## config.mk

```make
export PLATFORM = ihp-sg13g2
export DESIGN_NAME = eight_b_usr
export DESIGN_NICKNAME = d
export VERILOG_FILES = /design/src/rtl/eight_b_usr.sv
export SDC_FILE = /design/constraint.sdc
export NUM_CORES = 1
export LEC_CHECK = 0
export ABC_CLOCK_PERIOD_IN_PS = 800
export BUFFER_PORTS_ARGS = -buffer_cell sg13g2_buf_2
export CORE_AREA = 22 22 85 88
export CTS_CLUSTER_SIZE = 5
export DETAILED_ROUTE_END_ITERATION = 10
export DIE_AREA = 0 0 107 110
export PLACE_DENSITY_LB_ADDON = 0.25
export SLEW_MARGIN = 40
export SYNTH_ARGS = -nofsm -noshare
export SYNTH_HDL_FRONTEND = slang
export SYNTH_SLANG_ARGS = --single-unit
```

## constraint.sdc

```tcl
create_clock -name clk -period 0.8 [get_ports clk]
set_input_delay 0.08 -clock clk [delete_from_list [all_inputs] [get_ports clk]]
set_output_delay 0.08 -clock clk [all_outputs]
set_load 0.02 [all_outputs]
```

## src/rtl/eight_b_usr.sv

```systemverilog
// eight_b_usr: 8-bit universal shift register (hold, shift right, shift left, parallel load).
// The register drives out directly, so out has no combinational path from any input.
module eight_b_usr (
    output logic [7:0] out,
    input  logic [7:0] pload,
    input  logic       lftin,
    input  logic       rghtin,
    input  logic [1:0] select,
    input  logic       clk,
    input  logic       rst
);

    typedef enum logic [1:0] {
        MODE_HOLD  = 2'b00,
        MODE_SHR   = 2'b01,
        MODE_SHL   = 2'b10,
        MODE_LOAD  = 2'b11
    } mode_t;

    mode_t      mode;
    logic [7:0] shreg;
    logic [7:0] shreg_next;

    assign mode = mode_t'(select);

    // All four codes are legal, so the default arm only exists to keep the case complete.
    always_comb begin
        shreg_next = shreg;
        unique case (mode)
            MODE_HOLD: shreg_next = shreg;
            MODE_SHR:  shreg_next = {rghtin, shreg[7:1]};
            MODE_SHL:  shreg_next = {shreg[6:0], lftin};
            MODE_LOAD: shreg_next = pload;
            default:   shreg_next = shreg;
        endcase
    end

    always_ff @(posedge clk) begin
        if (rst)
            shreg <= 8'h00;
        else
            shreg <= shreg_next;
    end

    assign out = shreg;

endmodule

```

### Yosys cells after proc, flatten, opt, wreduce, memory -nomap -nowiden

Cells that the tools add are included.
W data, S select, Z words.

| cells by class | value |
|---|---|
| multiplexer cells | 1 |
| eq/ne operators | 3 |
| reductions and logical operators | 1 |

Operators by type and width:

| kind | count |
|---|---|
| $pmux W8 S3 | 1 |
| $eq A2 B2 Y1 const B | 2 |
| $eq A2 B1 Y1 const B | 1 |
| $logic_not A2 Y1 | 1 |

| word-level totals | value |
|---|---|
| flip-flop bits (word level) | 8 |
| input port bits | 14 |
| output and inout bits | 8 |

### Depth between registers and ports, before layout

Gate-level depths: netlist of run 1.

| depth | value |
|---|---|
| depth after elaboration | 2 |
| gate-level depth with buffers | 3 |
| depth with buffers taken out | 2 |

### Worst setup path before layout of run 1

OpenSTA, ideal clock, no wires.

| timing path | value |
|---|---|
| kind | register to register |
| from | register shreg[3] (netlist: out[3]) |
| to | register shreg[2] (netlist: out[2]) |
| setup slack | 0.183 ns |
| period minus slack after synthesis | 0.617 ns |
| buffers on the path | 0 |
| required time | 0.681 ns |
| cell stages (with the launch flop) | 3 |
| arrival time | 0.498 ns |
| cells stage by stage | dfrbpq_1 > mux4_1 > nor2b_1 |

| between the ends | value |
|---|---|
| cells in the longest elaborated chain, start to end | 1 |

Ends and longest elaborated chain:

| item | RTL line | RTL |
|---|---|---|
| from (decl) | 21 | `logic [7:0] shreg;` |
| from (signal assigned) | 42 | `shreg <= shreg_next;` |
| $pmux W8 S3 | 29 | `unique case (mode)` |

No other way between the ends.
A chain may end at the register's enable or synchronous reset.

### Worst setup path in the final report of run 1

| timing path | value |
|---|---|
| from | register shreg[5] (netlist: out[5]) |
| to | register shreg[6] (netlist: out[6]) |

The elaborated chain is that of the path after synthesis.

==> results of run 1 <==
cell usage after synthesis:
master    instances  share of area [%]
buf_16            1                5.4
nor2b_1           8                8.6
dfrbpq_1          8                 46
tiehi             1               0.86
buf_8             1                2.8
mux4_1            8                 36
through the flow:
stage,instance area (sq um),hold WS [ns],utilization [%],cells,total power [uW]
2_1_floorplan,896,0.133,-,34,691
3_3_place_gp,1020,0.280,25.2,53,732
3_5_place_dp,1020,0.278,25.2,53,732
4_1_cts,1050,0.100,25.9,56,899
5_1_grt,1050,0.111,25.9,56,924
6_report,1050,0.104,25.9,56,883
cell type report:
cell class / count / share of cell area [%]
Tie cell: 8 / 5.56
Sequential cell: 8 / 37.5
Clock buffer: 3 / 2.60
Multi-Input combinational cell: 16 / 36.1
Timing Repair Buffer: 21 / 18.2
cell usage in the layout (no fill, tap or decap):
cell	synthesis	final
nor2b_1	8	8
mux4_1	8	8
buf_2	0	24
dfrbpq_1	8	8
tiehi	1	8
per-layer routing:
metal,wire (um),vias up,part of all wire (%)
Metal1,-,169,-
Metal2,813,125,45
Metal3,1010,0,55
Metal4,0,0,0
Metal5,0,-,0
report_power, final:
group | total (uW) | internal (uW) | switching (uW)
sequential | 581 | 568 | 13.5
combinational | 140 | 89.6 | 50.7
clock | 162 | 74.2 | 87.4
total | 883 | 731 | 152
worst register-to-register path, stage delays in order (launching register included):
cell,delay [ns]
dfrbpq_1,0.23
mux4_1,0.18
nor2b_1,0.09
worst paths after layout:
check	start	end	slack [ns]	cells past startpoint
max	out[5]	out[6]	0.18	2
min	rst	out[7]	0.10	2
max reg2reg	out[5]	out[6]	0.18	2
min reg2reg	out[0]	out[1]	0.47	2
kinds of logic (layout without fill, tap and decap cells):
kind of cell | after synthesis | after routing | synth area share (%)
buffers and inverters | 2 | 24 | 8.15
other | 1 | 8 | 0.858
AND/OR/NAND/NOR | 8 | 8 | 8.58
flip-flops | 8 | 8 | 46.4
multiplexers | 8 | 8 | 36.1
==> metrics, run 1 <==
hold_buf cts 0; hold crit path type in2reg; Rows 17; Slowest cell on crit path dfrbpq_1; die height 110 um; GR Util Metal2 4.86%; Slew Limit Fails 0; worst vdd ir 3100 uV; sequential cell area fraction in the yosys report 46.4%; HPWL after DPL 1500 um; crit-path cells mux4_1 -> nor2b_1; RSZ-0062 raised after global routing false; global-route wire length before repair 2710 um; # fillers 283; status completed; worst-margin pin slew 0.175 ns; min Tclk post-route 0.621 ns; Cell variety after synth 6; clock tree root buffer cell buf_2; initial DRC count 19; CTS Buf Count 3; Starting Density 20.9%; drt drc 0; Initial DRT Pass Iterations 3; number of global-route vias before repair 359; Total GRT Usage 2.37%; H-tree levels 1; max-cap violation count 0; grt total ovfl 0; Multi-input gate area 377 sq um; Fmax achieved 1610 MHz; ANT nets after route 0; RD Place Congestion 0.502; Mapped Area 846 sq um; busiest grt layer Metal2; clock slew at reported path FFs 0.05 ns; clock skew 0.00174 ns; IO buf count 21; clock sinks 8; Boundary Pins 22; Synth warnings 1; nets@finish 72; cell family with most CP delay flip-flops; ratio of cells with drive above 1 in the final layout 42.9%; WL final 1820 um; tap cells 0; Setup-failing EPs final 0; max-fanout violation count 0; largest net degree at the start of global routing 9; PostCTS Resize Cnt 0; Arr. time, crit path 0.65 ns; Seq cells post-synth 8; Worst-Skew Late Latency 0.15 ns; Die ar. 11800 sq um; die span in x 107 um; final setup margin 0.179 ns; period utilization 77.7%; Diodes inserted 0; Largest stage delay, worst path 0.23 ns; Metal4 Use GR 0%; CP Launch Type flop; core box area 4040 sq um; Lkg Pwr 0.190 uW; initial antenna violation count 0; pre-CTS setup slack 0.0746 ns; Req. time, crit path 0.83 ns; Reg area 392 sq um; worst-path fanout max 4; CP Capture Type flop; Largest register FFs 8; Mapped Avg Cell Area 31.3 sq um; Syn Inst Count 27; Setup Buffers After CTS 0; drt via density 5.25; DR vias 294; CP bufs+invs 0; Final TNS setup 0 ns; Max-slew headroom 93.0%; synthesis-to-layout area growth 23.6%; Fin. Hold Viols 0; PwrDens 845 nW/um^2; CTS max path bufs 2; Metal3 Use GR 4.62%; CTS tree done; WL per Instance 32.5 um; CP Class reg2reg
Power figures use the tool's default switching activity.
==> inputs of run 2 (changes only) <==
ABC_AREA = 1   (was not set)
==> run 2 against run 1 <==
Combinational power grew 21%. Worst hold slack got worse by 0.0070 ns. Via count increased by 72%. Register-to-register slack gained 0.03 ns. Count of clock-buffer cells in the layout did not move. Area after synthesis increased by 6.9%. Critical path depth is 1 higher. Flip-flop and latch count did not move. Critical endpoint is now out[7]. Largest cell class is now multi-input gates. Largest power group unchanged.
==> metrics, run 2 <==
Post-synth top cells 16 x a21oi_1, 13 x nand2_1, 11 x inv_1; Syn Inst Count 72 (+170%); Cell variety after synth 11 (+5); Setup-failing EPs final 0 (unchanged); die span in x 107 um (unchanged); tap cells 0 (unchanged); WL per Instance 21.0 um (-35%); nets@finish 122 (+69%); Fin. Hold Viols 0 (unchanged); ratio of cells with drive above 1 in the final layout 23.6% (-19 points); top cells by area, synth dfrbpq_1 43%, a21oi_1 16%, nand2_1 10%; pre-CTS setup slack 0.0719 ns (-0.00277 ns); hold_buf cts 0 (unchanged); ys flop type dfrbpq_1; most common cell after layout, fill and taps aside buf_2; Largest register FFs 8 (unchanged); DR vias 506 (+72%); IO buf count 21 (unchanged); Lkg Pwr 0.177 uW (-6.9%); worst-path fanout max 4 (unchanged); clock slew at reported path FFs 0.05 ns (about the same); Req. time, crit path 0.83 ns (about the same); Rows 17 (unchanged); synthesis-to-layout area growth 31.9%; Initial DRT Pass Iterations 2 (-1); PwrDens 779 nW/um^2 (-7.8%); Boundary Pins 22 (unchanged); ANT nets after route 0 (unchanged); Total GRT Usage 2.73% (+0.36 points); clock skew 0.00428 ns (+0.00254 ns); CP Class reg2reg; max-cap violation count 0 (unchanged); Die ar. 11800 sq um (unchanged); WL final 2230 um (+23%); post-synth top area cell dfrbpq_1; Setup Buffers After CTS 0 (unchanged); status completed; Diodes inserted 0 (unchanged); hold crit path type in2reg; final setup margin 0.209 ns (+0.0308 ns); Arr. time, crit path 0.62 ns (-0.03 ns); grt total ovfl 0 (unchanged); largest net degree at the start of global routing 9 (unchanged); CTS tree done; clock tree root buffer cell buf_2; CTS Buf Count 3 (unchanged); initial antenna violation count 0 (unchanged); CTS max path bufs 2 (unchanged); HPWL after DPL 1840 um (+23%); Fmax achieved 1690 MHz (+5.2%); Seq cells post-synth 8 (unchanged); max-fanout violation count 0 (unchanged); initial DRC count 30 (+11); number of global-route vias before repair 538 (+50%); Max-slew headroom 93.1% (about the same); Mapped Avg Cell Area 12.5 sq um (-60%); core box area 4040 sq um (unchanged); worst vdd ir 11300 uV (+270%); share of the synthesized area in the top cell type 43.4% (-3.0 points); worst-margin pin slew 0.174 ns (-0.000511 ns); CP Capture Type flop; Mapped Area 904 sq um (+6.9%); most frequent cells in the layout 24 x buf_2, 16 x a21oi_1, 13 x nand2_1; global-route wire length before repair 3340 um (+23%); RD Place Congestion 0.475 (-5.3%); PostCTS Resize Cnt 0 (unchanged); min Tclk post-route 0.591 ns (-0.0308 ns); Slew Limit Fails 0 (unchanged); Starting Density 22.4% (+1.4 points); H-tree levels 1 (unchanged); CP Launch Type flop; period utilization 73.8% (-3.9 points); RSZ-0062 raised after global routing false; clock sinks 8 (unchanged); Synth warnings 1 (unchanged); drt via density 4.77 (-9.1%); Final TNS setup 0 ns (unchanged); most common cell in the netlist a21oi_1; Worst-Skew Late Latency 0.16 ns (about the same); hold slack 0.0966 ns (-0.00703 ns); drt drc 0 (unchanged); die height 110 um (unchanged); sequential cell area fraction in the yosys report 43.4% (-3.0 points)
-- run 2: cell families after synthesis --
family	share of synthesized area (%)
compound gates	24.1
simple gates	22.5
flops	43.4
xor+xnor	1.61
buf+inv	7.63
other cells	0.803
-- run 2: final cells by class --
| cell class | instances | area (sq um) |
|---|---|---|
| flip-flops and latches | 8 | 392 |
| tie cells | 8 | 58.1 |
| multi-input cells | 51 | 435 |
| inverters | 11 | 59.9 |
| repair buffers | 25 | 220 |
| fillers | 302 | 2850 |
| clock buffers | 3 | 27.2 |
-- run 2: critical path, cell delays in order, from the launching register on --
cell and delay, ns:
dfrbpq_1 0.23, nor2b_1 0.12, nor2_1 0.06, a21oi_1 0.07
-- run 2: layer usage --
metal   track usage [%]  vias up  wire length (um)
Metal1                -      298                 -
Metal2             7.19      204              1300
Metal3             4.08        4               899
Metal4                0        0                34
Metal5                0        -                 0
-- run 2: where the power goes --
group	total [uW]	internal (uW)	switching, uW
combinational	169	72.1	96.6
sequential	597	579	18.2
clock	163	74.2	88.5
total	929	725	203
-- run 2: final timing paths --
kind / slack [ns] / startpoint / depth (start not counted) / endpoint
worst max-delay path: 0.21 / out[6] / 3 / out[7]
worst min-delay path: 0.1 / pload[6] / 3 / out[6]
worst max register to register: 0.21 / out[6] / 3 / out[7]
worst min register to register: 0.36 / out[5] / 2 / out[5]
-- run 2: stage by stage --
step / power, uW / util [%] / std cells / instance area, sq um
2_1_floorplan: 697 / - / 79 / 954
3_3_place_gp: 775 / 28.8 / 103 / 1160
3_5_place_dp: 777 / 28.8 / 103 / 1160
4_1_cts: 940 / 29.5 / 106 / 1190
5_1_grt: 975 / 29.5 / 106 / 1190
6_report: 929 / 29.5 / 106 / 1190
